File: src/rtl/commit_trace_streamer.sv
// -----------------------------------------------------------------------------
// commit_trace_streamer
//
// Purpose:
//   Receives the write-back trace interface and stores each accepted retire
//   record in a small FIFO. Each record is sent to the trace sink as a
//   variable-length burst of 64-bit beats on a valid/ready port:
//     HDR, [TS], PC, [RD], [MADDR, MDATA]
//   The block asks the core to stall when the FIFO is nearly full. It keeps a
//   saturating count of records that arrive while the FIFO is full.
//
// Optional build macro:
//   TRACE_TIMESTAMP_EN - adds a 64-bit free-running cycle counter. Its value at
//                        the push edge is sent as a TS beat between HDR and PC.
//                        It also sets header bit [15].
//
// Ports:
//   i_clk, i_arst           clock; asynchronous active-high reset
//   i_log_trace             record valid (one per retired instruction)
//   i_pc_log                retired PC
//   i_instruction_log       retired instruction
//   i_reg_we / i_rd_addr / i_rd_wdata          GPR write-back info
//   i_mem_we_log / i_mem_addr_log / i_mem_write_data_log   store info
//   i_ecall_instr           instruction is ECALL
//   o_stall_req             FIFO almost full (count >= FIFO_DEPTH-1)
//   o_tr_valid / i_tr_ready / o_tr_data / o_tr_last   beat stream to sink
//   o_drop_cnt              saturating count of dropped records
//   o_fifo_empty            FIFO holds no records
// -----------------------------------------------------------------------------
module commit_trace_streamer #(
  parameter int DATA_WIDTH  = 64,
  parameter int ADDR_WIDTH  = 64,
  parameter int INSTR_WIDTH = 32,
  parameter int REG_ADDR_W  = 5,
  parameter int FIFO_DEPTH  = 8
) (
  input  logic                   i_clk,
  input  logic                   i_arst,
  input  logic                   i_log_trace,
  input  logic [ADDR_WIDTH-1:0]  i_pc_log,
  input  logic [INSTR_WIDTH-1:0] i_instruction_log,
  input  logic                   i_reg_we,
  input  logic [REG_ADDR_W-1:0]  i_rd_addr,
  input  logic [DATA_WIDTH-1:0]  i_rd_wdata,
  input  logic                   i_mem_we_log,
  input  logic [ADDR_WIDTH-1:0]  i_mem_addr_log,
  input  logic [DATA_WIDTH-1:0]  i_mem_write_data_log,
  input  logic                   i_ecall_instr,
  output logic                   o_stall_req,
  output logic                   o_tr_valid,
  input  logic                   i_tr_ready,
  output logic [63:0]            o_tr_data,
  output logic                   o_tr_last,
  output logic [15:0]            o_drop_cnt,
  output logic                   o_fifo_empty
);

  localparam int PTR_W = $clog2(FIFO_DEPTH);
  localparam int CNT_W = PTR_W + 1;

  typedef struct packed {
    logic [ADDR_WIDTH-1:0]  pc;
    logic [INSTR_WIDTH-1:0] instr;
    logic                   reg_we;
    logic [REG_ADDR_W-1:0]  rd;
    logic [DATA_WIDTH-1:0]  rd_wdata;
    logic                   mem_we;
    logic [ADDR_WIDTH-1:0]  maddr;
    logic [DATA_WIDTH-1:0]  mdata;
    logic                   ecall;
    logic [7:0]             seq;
`ifdef TRACE_TIMESTAMP_EN
    logic [63:0]            ts;
`endif
  } rec_t;

  typedef enum logic [2:0] {
    ST_IDLE,
    ST_HDR,
    ST_PC,
    ST_RD,
    ST_MADDR,
`ifdef TRACE_TIMESTAMP_EN
    ST_MDATA,
    ST_TS
`else
    ST_MDATA
`endif
  } state_t;

  // Header beat: instr | rd | reg_we | mem_we | ecall | seq | ts flag | zero
  function automatic logic [63:0] f_header(input rec_t r);
    logic [63:0] h;
    h        = '0;
    h[63:32] = 32'(r.instr);
    h[31:27] = 5'(r.rd);
    h[26]    = r.reg_we;
    h[25]    = r.mem_we;
    h[24]    = r.ecall;
    h[23:16] = r.seq;
`ifdef TRACE_TIMESTAMP_EN
    h[15]    = 1'b1;
`endif
    return h;
  endfunction

  // The state after beat s of record r. ST_IDLE means s was the final beat.
  function automatic state_t f_next(input state_t s, input rec_t r);
    state_t n;
    case (s)
`ifdef TRACE_TIMESTAMP_EN
      ST_HDR:   n = ST_TS;
      ST_TS:    n = ST_PC;
`else
      ST_HDR:   n = ST_PC;
`endif
      ST_PC:    n = r.reg_we ? ST_RD : (r.mem_we ? ST_MADDR : ST_IDLE);
      ST_RD:    n = r.mem_we ? ST_MADDR : ST_IDLE;
      ST_MADDR: n = ST_MDATA;
      default:  n = ST_IDLE;
    endcase
    return n;
  endfunction

  function automatic logic [63:0] f_beat(input state_t s, input rec_t r);
    logic [63:0] b;
    case (s)
      ST_HDR:   b = f_header(r);
`ifdef TRACE_TIMESTAMP_EN
      ST_TS:    b = r.ts;
`endif
      ST_PC:    b = 64'(r.pc);
      ST_RD:    b = 64'(r.rd_wdata);
      ST_MADDR: b = 64'(r.maddr);
      ST_MDATA: b = 64'(r.mdata);
      default:  b = '0;
    endcase
    return b;
  endfunction

  // ---------------------------------------------------------------------------
  // Record FIFO
  // ---------------------------------------------------------------------------
  rec_t              r_mem [FIFO_DEPTH];
  logic [PTR_W-1:0]  r_wr_ptr;
  logic [PTR_W-1:0]  r_rd_ptr;
  logic [CNT_W-1:0]  r_count;
  logic [7:0]        r_seq;
  logic [15:0]       r_drop_cnt;
  logic              r_stall;
  logic              r_empty;

  logic              w_push;
  logic              w_pop;
  logic              w_drop;
  logic [CNT_W-1:0]  w_count_nxt;
  rec_t              w_rec_in;

`ifdef TRACE_TIMESTAMP_EN
  logic [63:0]       r_cycle;

  always_ff @(posedge i_clk or posedge i_arst) begin
    if (i_arst) begin
      r_cycle <= '0;
    end else begin
      r_cycle <= r_cycle + 64'd1;
    end
  end
`endif

  always_comb begin
    w_rec_in          = '0;
    w_rec_in.pc       = i_pc_log;
    w_rec_in.instr    = i_instruction_log;
    w_rec_in.reg_we   = i_reg_we;
    w_rec_in.rd       = i_rd_addr;
    w_rec_in.rd_wdata = i_rd_wdata;
    w_rec_in.mem_we   = i_mem_we_log;
    w_rec_in.maddr    = i_mem_addr_log;
    w_rec_in.mdata    = i_mem_write_data_log;
    w_rec_in.ecall    = i_ecall_instr;
    w_rec_in.seq      = r_seq;
`ifdef TRACE_TIMESTAMP_EN
    w_rec_in.ts       = r_cycle;
`endif
  end

  // A full FIFO drops the new record, even if a pop happens in the same cycle.
  assign w_push = i_log_trace && (r_count != CNT_W'(FIFO_DEPTH));
  assign w_drop = i_log_trace && (r_count == CNT_W'(FIFO_DEPTH));

  always_comb begin
    w_count_nxt = r_count;
    case ({w_push, w_pop})
      2'b10:   w_count_nxt = r_count + CNT_W'(1);
      2'b01:   w_count_nxt = r_count - CNT_W'(1);
      default: w_count_nxt = r_count;
    endcase
  end

  always_ff @(posedge i_clk) begin
    if (w_push) begin
      r_mem[r_wr_ptr] <= w_rec_in;
    end
  end

  always_ff @(posedge i_clk or posedge i_arst) begin
    if (i_arst) begin
      r_wr_ptr   <= '0;
      r_rd_ptr   <= '0;
      r_count    <= '0;
      r_seq      <= '0;
      r_drop_cnt <= '0;
      r_stall    <= 1'b0;
      r_empty    <= 1'b1;
    end else begin
      if (w_push) begin
        r_wr_ptr <= r_wr_ptr + PTR_W'(1);
        r_seq    <= r_seq + 8'd1;
      end
      if (w_pop) begin
        r_rd_ptr <= r_rd_ptr + PTR_W'(1);
      end
      if (w_drop && (r_drop_cnt != 16'hFFFF)) begin
        r_drop_cnt <= r_drop_cnt + 16'd1;
      end
      r_count <= w_count_nxt;
      r_stall <= (w_count_nxt >= CNT_W'(FIFO_DEPTH - 1));
      r_empty <= (w_count_nxt == '0);
    end
  end

  // ---------------------------------------------------------------------------
  // Beat serializer
  // ---------------------------------------------------------------------------
  state_t       r_state;
  state_t       w_state_nxt;
  state_t       w_adv;
  rec_t         r_hold;
  logic         r_tr_valid;
  logic [63:0]  r_tr_data;
  logic         r_tr_last;
  logic         w_vld_nxt;
  logic [63:0]  w_data_nxt;
  logic         w_last_nxt;

  always_comb begin
    w_state_nxt = r_state;
    w_vld_nxt   = r_tr_valid;
    w_data_nxt  = r_tr_data;
    w_last_nxt  = r_tr_last;
    w_pop       = 1'b0;
    w_adv       = f_next(r_state, r_hold);
    if (r_state == ST_IDLE) begin
      w_vld_nxt = 1'b0;
      if (r_count != '0) begin
        // The header is built straight from the FIFO head. This lets it appear
        // on the port in the same cycle the record moves to r_hold.
        w_pop       = 1'b1;
        w_state_nxt = ST_HDR;
        w_vld_nxt   = 1'b1;
        w_data_nxt  = f_header(r_mem[r_rd_ptr]);
        w_last_nxt  = 1'b0;
      end
    end else if (r_tr_valid && i_tr_ready) begin
      if (w_adv == ST_IDLE) begin
        // Return to IDLE for one cycle before the next pop.
        w_state_nxt = ST_IDLE;
        w_vld_nxt   = 1'b0;
        w_last_nxt  = 1'b0;
      end else begin
        w_state_nxt = w_adv;
        w_data_nxt  = f_beat(w_adv, r_hold);
        w_last_nxt  = (f_next(w_adv, r_hold) == ST_IDLE);
      end
    end
  end

  always_ff @(posedge i_clk or posedge i_arst) begin
    if (i_arst) begin
      r_state    <= ST_IDLE;
      r_tr_valid <= 1'b0;
      r_tr_data  <= '0;
      r_tr_last  <= 1'b0;
    end else begin
      r_state    <= w_state_nxt;
      r_tr_valid <= w_vld_nxt;
      r_tr_data  <= w_data_nxt;
      r_tr_last  <= w_last_nxt;
    end
  end

  always_ff @(posedge i_clk) begin
    if (w_pop) begin
      r_hold <= r_mem[r_rd_ptr];
    end
  end

  assign o_stall_req  = r_stall;
  assign o_fifo_empty = r_empty;
  assign o_drop_cnt   = r_drop_cnt;
  assign o_tr_valid   = r_tr_valid;
  assign o_tr_data    = r_tr_data;
  assign o_tr_last    = r_tr_last;

endmodule

File: config.mk
export PLATFORM = ihp-sg13g2
export DESIGN_NAME = commit_trace_streamer
export DESIGN_NICKNAME = d
export VERILOG_FILES = /design/src/rtl/commit_trace_streamer.sv
export SDC_FILE = /design/constraint.sdc
export NUM_CORES = 2
export LEC_CHECK = 0
export ABC_CLOCK_PERIOD_IN_PS = 2400
export BUFFER_PORTS_ARGS = -buffer_cell sg13g2_buf_2
export CAP_MARGIN = 15
export CORE_MARGIN = 20
export CORE_UTILIZATION = 61
export DETAILED_ROUTE_END_ITERATION = 7
export PLACE_DENSITY = 0.83
export SETUP_SLACK_MARGIN = 0.5
export SLEW_MARGIN = 20
export SYNTH_ARGS = -nofsm -noshare
export SYNTH_HDL_FRONTEND = slang
export SYNTH_SLANG_ARGS = --single-unit
File: constraint.sdc
create_clock -name i_clk -period 2.4 [get_ports i_clk]
set_input_delay 0.12 -clock i_clk [delete_from_list [all_inputs] [get_ports i_clk]]
set_output_delay 0.12 -clock i_clk [all_outputs]
set_load 0.1 [all_outputs]
File: ihp-sg13g2_excerpts/config.mk
# Excerpt of ihp-sg13g2/config.mk
# A value set with ?= is a default, which the design's own settings replace.
export DONT_USE_CELLS += \
sg13g2_lgcp_1 \
sg13g2_sighold \
sg13g2_slgcp_1 \
sg13g2_dfrbp_2
export CORE_MARGIN ?= 17.5
export PLACE_DENSITY ?= 0.65
export MIN_ROUTING_LAYER    ?= Metal2
export MAX_ROUTING_LAYER    ?= Metal5
File: ihp-sg13g2_excerpts/tech.lef
# Excerpt of ihp-sg13g2/lef/sg13g2_tech.lef
LAYER Metal2
  TYPE ROUTING ;
  DIRECTION VERTICAL ;
  PITCH 0.48 ;
  WIDTH 0.20 ;
END Metal2
LAYER Metal3
  TYPE ROUTING ;
  DIRECTION HORIZONTAL ;
  PITCH 0.42 ;
  WIDTH 0.20 ;
END Metal3
LAYER Metal4
  TYPE ROUTING ;
  DIRECTION VERTICAL ;
  PITCH 0.48 ;
  WIDTH 0.20 ;
END Metal4
LAYER Metal5
  TYPE ROUTING ;
  DIRECTION HORIZONTAL ;
  PITCH 0.42 ;
  WIDTH 0.20 ;
END Metal5
# Excerpt of ihp-sg13g2/lef/sg13g2_stdcell.lef
SITE CoreSite
  CLASS CORE ;
  SIZE 0.48 BY 3.78 ;
END CoreSite
File: ihp-sg13g2_excerpts/setRC.tcl
# Excerpt of ihp-sg13g2/setRC.tcl
# Resistance in kohm and capacitance in pF, per um of wire. Final timing uses extracted values instead.
set_layer_rc -layer Metal2 -resistance 2.53519E-03 -capacitance 1.69121E-04
set_layer_rc -layer Metal3 -resistance 1.54329E-03 -capacitance 1.82832E-04
set_layer_rc -layer Metal4 -resistance 6.31424E-04 -capacitance 1.66454E-04
set_layer_rc -layer Metal5 -resistance 6.84051E-04 -capacitance 8.57431E-05
set_wire_rc -signal -resistance 2.07259E-03 -capacitance 1.73072E-04
set_wire_rc -clock -resistance 2.48603E-03 -capacitance 1.44812E-04
File: ihp-sg13g2_excerpts/cells.lib
/* An excerpt, not the whole library; the values are those that the flow read. It holds, for a
   selection of cell families, the type with the most total area after synthesis. It also covers
   part of the worst setup path after synthesis. Delay tables are given for some arcs of that path.
   Everything else is left out. */
/* ihp-sg13g2/lib/sg13g2_stdcell_typ_1p20V_25C.lib */
library (sg13g2_stdcell_typ_1p20V_25C) {
  delay_model : table_lookup;
  capacitive_load_unit (1,pf);
  leakage_power_unit : "1pW";
  time_unit : "1ns";
  voltage_unit : "1V";
  nom_temperature : 25;
  nom_voltage : 1.2;
  operating_conditions (sg13g2_stdcell_typ_1p20V_25C) {
    process : 1;
    temperature : 25;
    voltage : 1.2;
  }
  lu_table_template (TIMING_DELAY_7x7ds1) {
    variable_1 : input_net_transition;
    variable_2 : total_output_net_capacitance;
  }
  cell (sg13g2_a21oi_1) {
    area : 9.072;
    cell_leakage_power : 114.477;
    pin (Y) {
      direction : "output";
      function : "!((A1*A2)+B1)";
      max_capacitance : 0.3;
    }
    pin (A1) {
      direction : "input";
      capacitance : 0.00301392;
    }
    pin (A2) {
      direction : "input";
      capacitance : 0.00304949;
    }
    pin (B1) {
      direction : "input";
      capacitance : 0.00287829;
    }
  }
  cell (sg13g2_buf_1) {
    area : 7.2576;
    pin (X) {
      direction : "output";
      function : "A";
      max_capacitance : 0.3;
      timing () {
        related_pin : "A";
        timing_sense : positive_unate;
        timing_type : combinational;
        cell_fall (TIMING_DELAY_7x7ds1) {
          index_1 ("0.0186, 0.0966, 0.174, 0.3294, 0.6408, 1.263, 2.5074");
          index_2 ("0.001, 0.0234, 0.039, 0.0648, 0.108, 0.18, 0.3");
          values ( \
            "0.0526983, 0.107891, 0.142774, 0.200168, 0.296146, 0.455843, 0.722237", \
            "0.0854813, 0.142136, 0.177085, 0.234525, 0.330515, 0.491617, 0.756459", \
            "0.105421, 0.163464, 0.198522, 0.256115, 0.352066, 0.511884, 0.778005", \
            "0.132725, 0.194589, 0.229552, 0.287209, 0.383192, 0.54323, 0.809102", \
            "0.16867, 0.237272, 0.27227, 0.32979, 0.425438, 0.585066, 0.851331", \
            "0.212305, 0.292907, 0.329177, 0.387075, 0.482603, 0.641712, 0.908017", \
            "0.262584, 0.362418, 0.402889, 0.463657, 0.559591, 0.719389, 0.985341" \
          );
        }
      }
    }
    pin (A) {
      direction : "input";
      capacitance : 0.00226339;
    }
  }
  cell (sg13g2_buf_8) {
    area : 23.5872;
    cell_leakage_power : 692.69;
    pin (X) {
      direction : "output";
      function : "A";
      max_capacitance : 2.4;
    }
    pin (A) {
      direction : "input";
      capacitance : 0.00856578;
    }
  }
  cell (sg13g2_dfrbpq_1) {
    area : 48.9888;
    cell_leakage_power : 510.516;
    pin (Q) {
      direction : "output";
      function : "IQ";
      max_capacitance : 0.3;
    }
    pin (CLK) {
      direction : "input";
      capacitance : 0.00276968;
    }
    pin (D) {
      direction : "input";
      capacitance : 0.00141962;
    }
    pin (RESET_B) {
      direction : "input";
      capacitance : 0.00508666;
    }
    ff (IQ,IQN) {
      clear : "RESET_B'";
      clocked_on : "CLK";
      next_state : "D";
    }
  }
  cell (sg13g2_mux2_1) {
    area : 18.144;
    cell_leakage_power : 246.339;
    pin (X) {
      direction : "output";
      function : "(!S*A0)+(S*A1)";
      max_capacitance : 0.3;
    }
    pin (A0) {
      direction : "input";
      capacitance : 0.00278055;
    }
    pin (A1) {
      direction : "input";
      capacitance : 0.00288461;
    }
    pin (S) {
      direction : "input";
      capacitance : 0.00505031;
    }
  }
  cell (sg13g2_nor2b_1) {
    area : 9.072;
    cell_leakage_power : 130.258;
    pin (Y) {
      direction : "output";
      function : "!(A+!B_N)";
      max_capacitance : 0.3;
    }
    pin (A) {
      direction : "input";
      capacitance : 0.00292348;
    }
    pin (B_N) {
      direction : "input";
      capacitance : 0.00226593;
    }
  }
  cell (sg13g2_or2_1) {
    area : 9.072;
    pin (X) {
      direction : "output";
      function : "(A+B)";
      max_capacitance : 0.3;
      timing () {
        related_pin : "A";
        timing_sense : positive_unate;
        timing_type : combinational;
        cell_fall (TIMING_DELAY_7x7ds1) {
          index_1 ("0.0186, 0.0966, 0.174, 0.3294, 0.6408, 1.263, 2.5074");
          index_2 ("0.001, 0.0234, 0.039, 0.0648, 0.108, 0.18, 0.3");
          values ( \
            "0.0927283, 0.157376, 0.193404, 0.251186, 0.347438, 0.507274, 0.773598", \
            "0.122088, 0.187558, 0.223618, 0.281505, 0.377676, 0.537585, 0.803749", \
            "0.142595, 0.209748, 0.246085, 0.304107, 0.400403, 0.56034, 0.826462", \
            "0.172335, 0.242905, 0.279786, 0.338107, 0.434607, 0.594686, 0.861024", \
            "0.213307, 0.291009, 0.328787, 0.387454, 0.484162, 0.64445, 0.910705", \
            "0.26711, 0.357022, 0.396859, 0.456482, 0.553222, 0.713341, 0.979829", \
            "0.336375, 0.446058, 0.490839, 0.553883, 0.653295, 0.813734, 1.08136" \
          );
        }
      }
    }
    pin (A) {
      direction : "input";
      capacitance : 0.00246875;
    }
    pin (B) {
      direction : "input";
      capacitance : 0.00229712;
    }
  }
}
Yosys cells after proc, flatten, opt, wreduce, memory -nomap -nowiden
Memory sizes are Yosys's and may differ from the RTL's.
Index checks and enable logic that the tools add are counted.

storage, ports and cells
  bits in registers = 409
  memory bits (writable) = 2432
  bits of input ports = 300
  output and inout port bits = 84
  logic and storage cells = 87
  memories kept = 1

cells by class
  add/subtract/negate cells = 6
  $lt $le $gt $ge = 1
  equality and inequality tests = 16
  muxes and demuxes = 28
  reductions and logical operators = 14

memories
  name   words  width  read ports  clocked after Yosys merged registers in  wr ports  RTL line  text
  r_mem  8      304    1           0                                        1         144       rec_t r_mem [FIFO_DEPTH];

operators with widths
  cell                                                                                 count
  64-bit case mux with 5 select lines                                                  1
  64-bit 2-to-1 mux                                                                    4
  3-bit 2-to-1 mux                                                                     9
  3-bit case mux with 4 select lines                                                   2
  16-bit by 1-bit adder with 16-bit output, second input constant                      1
  16-bit != test, second input constant                                                1
  3-bit by 2-bit equality test with 1-bit output, second input constant                4
  1-bit 2-to-1 mux                                                                     11
  3-bit equality test, second input constant                                           3
  3-bit zero test                                                                      3
  8-bit by 1-bit adder with 8-bit output, second input constant                        1
  4-bit case mux with 2 select lines                                                   1
  3-bit by 1-bit adder with 3-bit output, second input constant                        2
  3-bit by 1-bit equality test with 1-bit output, second input constant                2
  4-bit by 1-bit adder with 4-bit output, second input constant                        1
  4-bit equality test, second input constant                                           1
  4-bit by 3-bit greater-or-equal comparator with 1-bit output, second input constant  1
  1-bit logical AND                                                                    4
  4-bit zero test                                                                      1
  4-bit != test, second input constant                                                 1
  2-bit AND reduction                                                                  2
  2-bit nonzero test                                                                   2
  4-bit nonzero test                                                                   1
  4-bit by 1-bit subtractor with 4-bit output, second input constant                   1
  other kinds (5)                                                                      5

Longest topological paths before layout
  depth after elaboration = 12
  depth in mapped cells = 12
  gate-level depth less buffers = 5

Worst setup path after synthesis
Ideal clock, no wire load.

  path kind = reg2reg
  from = reg r_drop_cnt[1], in the netlist o_drop_cnt[1]
  to = reg r_drop_cnt[13], in the netlist o_drop_cnt[13]
  library setup time = 0.137 ns
  arrival time = 1.426 ns
  required time = 2.263 ns
  setup slack = 0.837 ns
  stages on the path, launching flop included = 9
  path buffers = 3
  period minus slack after synthesis = 1.563 ns
  path through = dfrbpq_1 -> buf_2 -> nand4_1 -> buf_1 -> or2_1 -> buf_1 -> nor3_2 -> and4_1 -> xor2_1

on the way
  longest elaborated chain between the ends = 2
  elaborated cells between the ends (all ways) = 3
  those cells by class = add/sub: 1; eq/ne: 1; reduce/logical: 1

ends and longest elaborated chain
  element                                                                                           RTL line  text
  from (decl)                                                                                       149       logic [15:0] r_drop_cnt;
  from (signal assigned)                                                                            225       r_drop_cnt <= r_drop_cnt + 16'd1;
  parallel branches: the longest is 2 deep, another holds 16-bit by 1-bit adder with 16-bit output  --

Parallel ways; which one is timed is not known.
A chain may end at the register's enable or synchronous reset.

Final worst setup path
  from = reg r_state[2]
  to = reg r_tr_data[51], in the netlist o_tr_data[51]

on the way
  longest elaborated chain between the ends = 7
  elaborated cells between the ends (all ways) = 20
  those cells by class = eq/ne: 11; mux: 5; reduce/logical: 4

ends and longest elaborated chain
  element                                            RTL line  text
  from (decl)                                        236       state_t r_state;
  from (signal assigned)                             286       r_state <= w_state_nxt;
  3-bit equality test, or another cell as far along  110       case (s)
  3-bit case mux with 4 select lines                 110
  3-bit equality test, or another cell as far along  127       case (s)
  64-bit case mux with 5 select lines                127
  64-bit 2-to-1 mux                                  266       if (w_adv == ST_IDLE) begin
  64-bit 2-to-1 mux                                  265       end else if (r_tr_valid && i_tr_ready) begin
  64-bit 2-to-1 mux                                  254       if (r_state == ST_IDLE) begin
  to (signal assigned)                               288       r_tr_data <= w_data_nxt;
  to (decl)                                          241       logic [63:0] r_tr_data;

Parallel ways exist; a longest one is shown, timed or not. The select of a mux whose other input is x is not followed.

The excerpt's cells in the synthesized netlist
cells by type
  cell type         count  area (um^2)
  dfrbpq_1          2795   136923.7
  mux2_1            2501   45378.1
  buf_8             201    4741.0
  a21oi_1           474    4300.1
  buf_1             454    3295.0
  nor2b_1           261    2367.8
  or2_1             5      45.4
  other types (30)  1714   36681.0
  all cells         8405   233732.1

Worst setup path after synthesis, arc by arc
Ideal clock, no wire load.

start of the path
  path kind = reg2reg
  clock arrival at the launching flip-flop = 0.0000 ns

arcs
  cell type  pins    transitions  input transition (ns)  fanout  load (pF)  arc delay (ns)
  dfrbpq_1   CLK->Q  rise->rise   0.0000                 2       0.1027     0.4325
  buf_2      A->X    rise->rise   0.4209                 4       0.0150     0.1913
  nand4_1    B->Y    rise->fall   0.0567                 1       0.0022     0.0938
  buf_1      A->X    fall->fall   0.1083                 4       0.0116     0.1154
  or2_1      A->X    fall->fall   0.0474                 1       0.0022     0.1072
  buf_1      A->X    fall->fall   0.0300                 2       0.0115     0.0835
  nor3_2     B->Y    fall->rise   0.0453                 4       0.0119     0.1221
  and4_1     D->X    rise->rise   0.1129                 1       0.0052     0.1877
  xor2_1     B->X    rise->rise   0.0566                 1       0.0014     0.0925

end of the path
  arrival time = 1.4260 ns
  required time = 2.2633 ns
  setup slack = 0.8374 ns

==> metrics.csv <==
metric,value,unit
Routability Congestion,0.517,
Yosys top cell by area,dfrbpq_1,
pre-CTS WS,0.397,ns
Clock Latency Late Sink,0.48,ns
max-fanout violation count,1,
CTS H-Tree Depth,6,
Crit path top cell by count,buf_2,
Layout Nets,12600,
vias in the first global route,83400,
mapped cell area,234000,µm²
Synth Area per Inst,27.8,µm²
Via density,6.31,
"Max FO, Critical Path",8,
antenna violations before repair,19,
GRT Residual Overflow,0,
top cell type's share of synthesized area,0.586,
share of cells above drive strength 1,0.102,
FMAX,525,MHz
sequential cell fraction of total power,0.514,
"Hold Vio Cnt, Final",0,
Worst-path clk slew,0.03,ns
switching share of power,0.240,
compound-gate portion of the synthesized area,0.0288,
"Seq/Total Area, Yosys",0.586,
Post-DP Area,252000,µm²
worst r2r src,r_state[2]$_DFFE_PP0P_,
final setup margin,0.494,ns
die height,659,µm
pwr dens,731,nW/µm²
Rel. slew slack,0.779,
Area Overhead vs Synth,19.0,%
Internal,154000,µW
Crit Reg-Reg Endpoint,o_tr_data[51]$_DFFE_PP0P_,
Final Setup Violations,0,
drt pass-1 iters,7,
Final Max Slew Viols,0,
post-synthesis mux area share,0.293,
fin area,278000,µm²
Clock Power Share,0.209,
WL/cell,38.6,µm
peak supply drop,26.8,mV
DIE AREA,434000,µm²
min cycle time layout,1.91,ns
global-route wire length before repair,692,mm
cts bufs inserted,431,
WP depth,11,
RSZ-0062 raised after global routing,yes,
Hold Path Class,input pin to flop,
P_sw,48800,µW
hpwl dp,359,mm
CP bufs+invs,6,
Port Buf Inserts,383,
failing checks,max-fanout violations,
cells after synthesis,8405,
most frequent cells in the layout,"2793 x dfrbpq_1, 2690 x tiehi, 2501 x mux2_1, 670 x buf_2, 663 x buf_1",
final WL,476,mm
simple-gate share of the synthesized area,0.0304,
max incr delay on CP,0.24,ns
Yosys warning count,1,
xor/xnor cell area share of the yosys netlist,0.00168,
period utilization,0.794,
"commonest non-fill, non-tap cell in the layout",dfrbpq_1,
via count,77900,
Worst Skew,0.0190,ns
Setup TNS,0,ns
Bufs on Longest Clock Path,4,
post-synthesis sequential element count,2795,
core area,381000,µm²
Post-DRT Antenna Nets,0,
max cap viols,0,
Initial Util,0.613,
"Data arrival, critical path",2.26,ns
reg2reg setup slack,0.49,ns
synth top area cells,"dfrbpq_1 59%, mux2_1 19%, mux4_1 9.9%",
largest net degree at the start of global routing,17,
ys flop type,dfrbpq_1,
Least-Margin Pin Slew,0.555,ns
slowest CP cell,dfrbpq_1,
CTS tree,done,
hold slack,0.276,ns
static leakage,8.91,µW
Logic pwr share,0.277,
Hold Startpoint,i_mem_write_data_log[62],
Well Taps,0,
clk root buf,buf_16,
Die X,659,µm
Starting DRT DRC Count,4327,
clock sink count,2795,
status,"complete, but fails checks",
cells on worst reg2reg path,11,
placement row count,163,
Critical Path End Type,flop,
worst setup path endpoint,o_tr_data[51]$_DFFE_PP0P_,
largest family of logic cells by synthesized area,multiplexers,
Crit. Startpoint,r_state[2]$_DFFE_PP0P_,
Synth cell types,37,
Top Ports,384,
CP Class,flop to flop,
worst path cell trace,buf_2 > buf_2 > buf_2 > buf_2 > buf_2 > buf_1 > nand3b_1 > a21oi_2 > a221oi_1 > nand2_1 > mux2_1,
CP Launch Type,flop,
Worst path top cell family by delay,buffers and inverters,
All-Layer GR Usage,0.136,
Remaining DRCs,0,
"Data required, critical path",2.76,ns
==> final cells by class <==
class | count | area [µm²]
fill | 14000 | 103000
antenna | 2 | 10.9
timing repair buffer | 1724 | 17500
multi-input combinational | 4640 | 82800
tie | 2690 | 19500
clock buffer | 466 | 21100
inverter | 13 | 72.6
sequential | 2795 | 137000
==> cells by family after synthesis <==
family / count (synthesis)
AOI/OAI and AO/OA: 697
other: 1
xor gates and xnor gates: 27
buffers and inverters: 969
muxes: 3109
and+or+nand+nor: 807
DFF: 2795
==> stage by stage <==
step,util,total power (µW),std cells
floorplan,-,144000,11100
global placement,0.660,157000,11600
detailed placement,0.660,159000,11600
CTS,0.729,203000,12300
global route,0.729,210000,12300
finish,0.729,203000,12300
==> worst min-delay path, stage by stage <==
cell and delay [ns]:
dlygate4sd3_1 0.34, buf_2 0.12, mux2_1 0.10
==> worst min-delay path by stage <==
stage	to	slack [ns]	cells after the start
global placement	r_wr_ptr[0]$_DFFE_PP0P_	0.28	1
detailed placement	r_wr_ptr[0]$_DFFE_PP0P_	0.28	1
CTS	r_mem[7][223]$_DFFE_PP_	0.08	3
finish	r_mem[0][71]$_DFFE_PP_	0.28	3
global route	r_mem[0][71]$_DFFE_PP_	0.08	3
floorplan	r_wr_ptr[0]$_DFFE_PP0P_	0.26	1
==> synth_stat cells, types with 4 or more instances <==
| cell | count |
|---|---|
| a21o_1 | 5 |
| a21oi_1 | 474 |
| a221oi_1 | 49 |
| a22oi_1 | 67 |
| and2_1 | 6 |
| buf_1 | 454 |
| buf_16 | 76 |
| buf_2 | 146 |
| buf_4 | 79 |
| buf_8 | 201 |
| dfrbpq_1 | 2795 |
| inv_1 | 13 |
| mux2_1 | 2501 |
| mux4_1 | 608 |
| nand2_1 | 190 |
| nand2b_1 | 4 |
| nand3_1 | 34 |
| nand3b_1 | 94 |
| nand4_1 | 6 |
| nor2_1 | 172 |
| nor2b_1 | 261 |
| nor3_1 | 13 |
| nor3_2 | 5 |
| o21ai_1 | 102 |
| or2_1 | 5 |
| xnor2_1 | 21 |
| xor2_1 | 6 |
==> timing repair <==
item                                   in CTS  in global routing
setup buffers                               0                  0
resized for setup                          16                121
endpoints found under the hold margin    2381                  0
hold buffers                              299                  0
setup endpoints to repair                  79                733
==> power groups by stage <==
stage / combinational [µW] / sequential, µW / clock (µW)
detailed placement: 54700 / 105000 / 0
CTS: 55800 / 104000 / 42300
floorplan: 42600 / 102000 / 0
global route: 59600 / 106000 / 44000
finish: 56300 / 105000 / 42400
global placement: 53500 / 103000 / 0
==> flip-flops by register name, summed over array words and instances (netlist names) <==
register      flops
o_tr_data        64
r_seq             8
r_wr_ptr          3
o_tr_last         1
o_tr_valid        1
o_stall_req       1
r_hold          258
o_fifo_empty      1
r_mem          2432
r_count           4
r_rd_ptr          3
o_drop_cnt       16
r_state           3
==> metal layers <==
layer | GRT usage | wire length (µm)
Metal4 | 0.00581 | 16900
Metal2 | 0.337 | 253000
Metal3 | 0.214 | 205000
Metal5 | 0 | 495
Note: power is estimated with default switching activity, not from simulation.
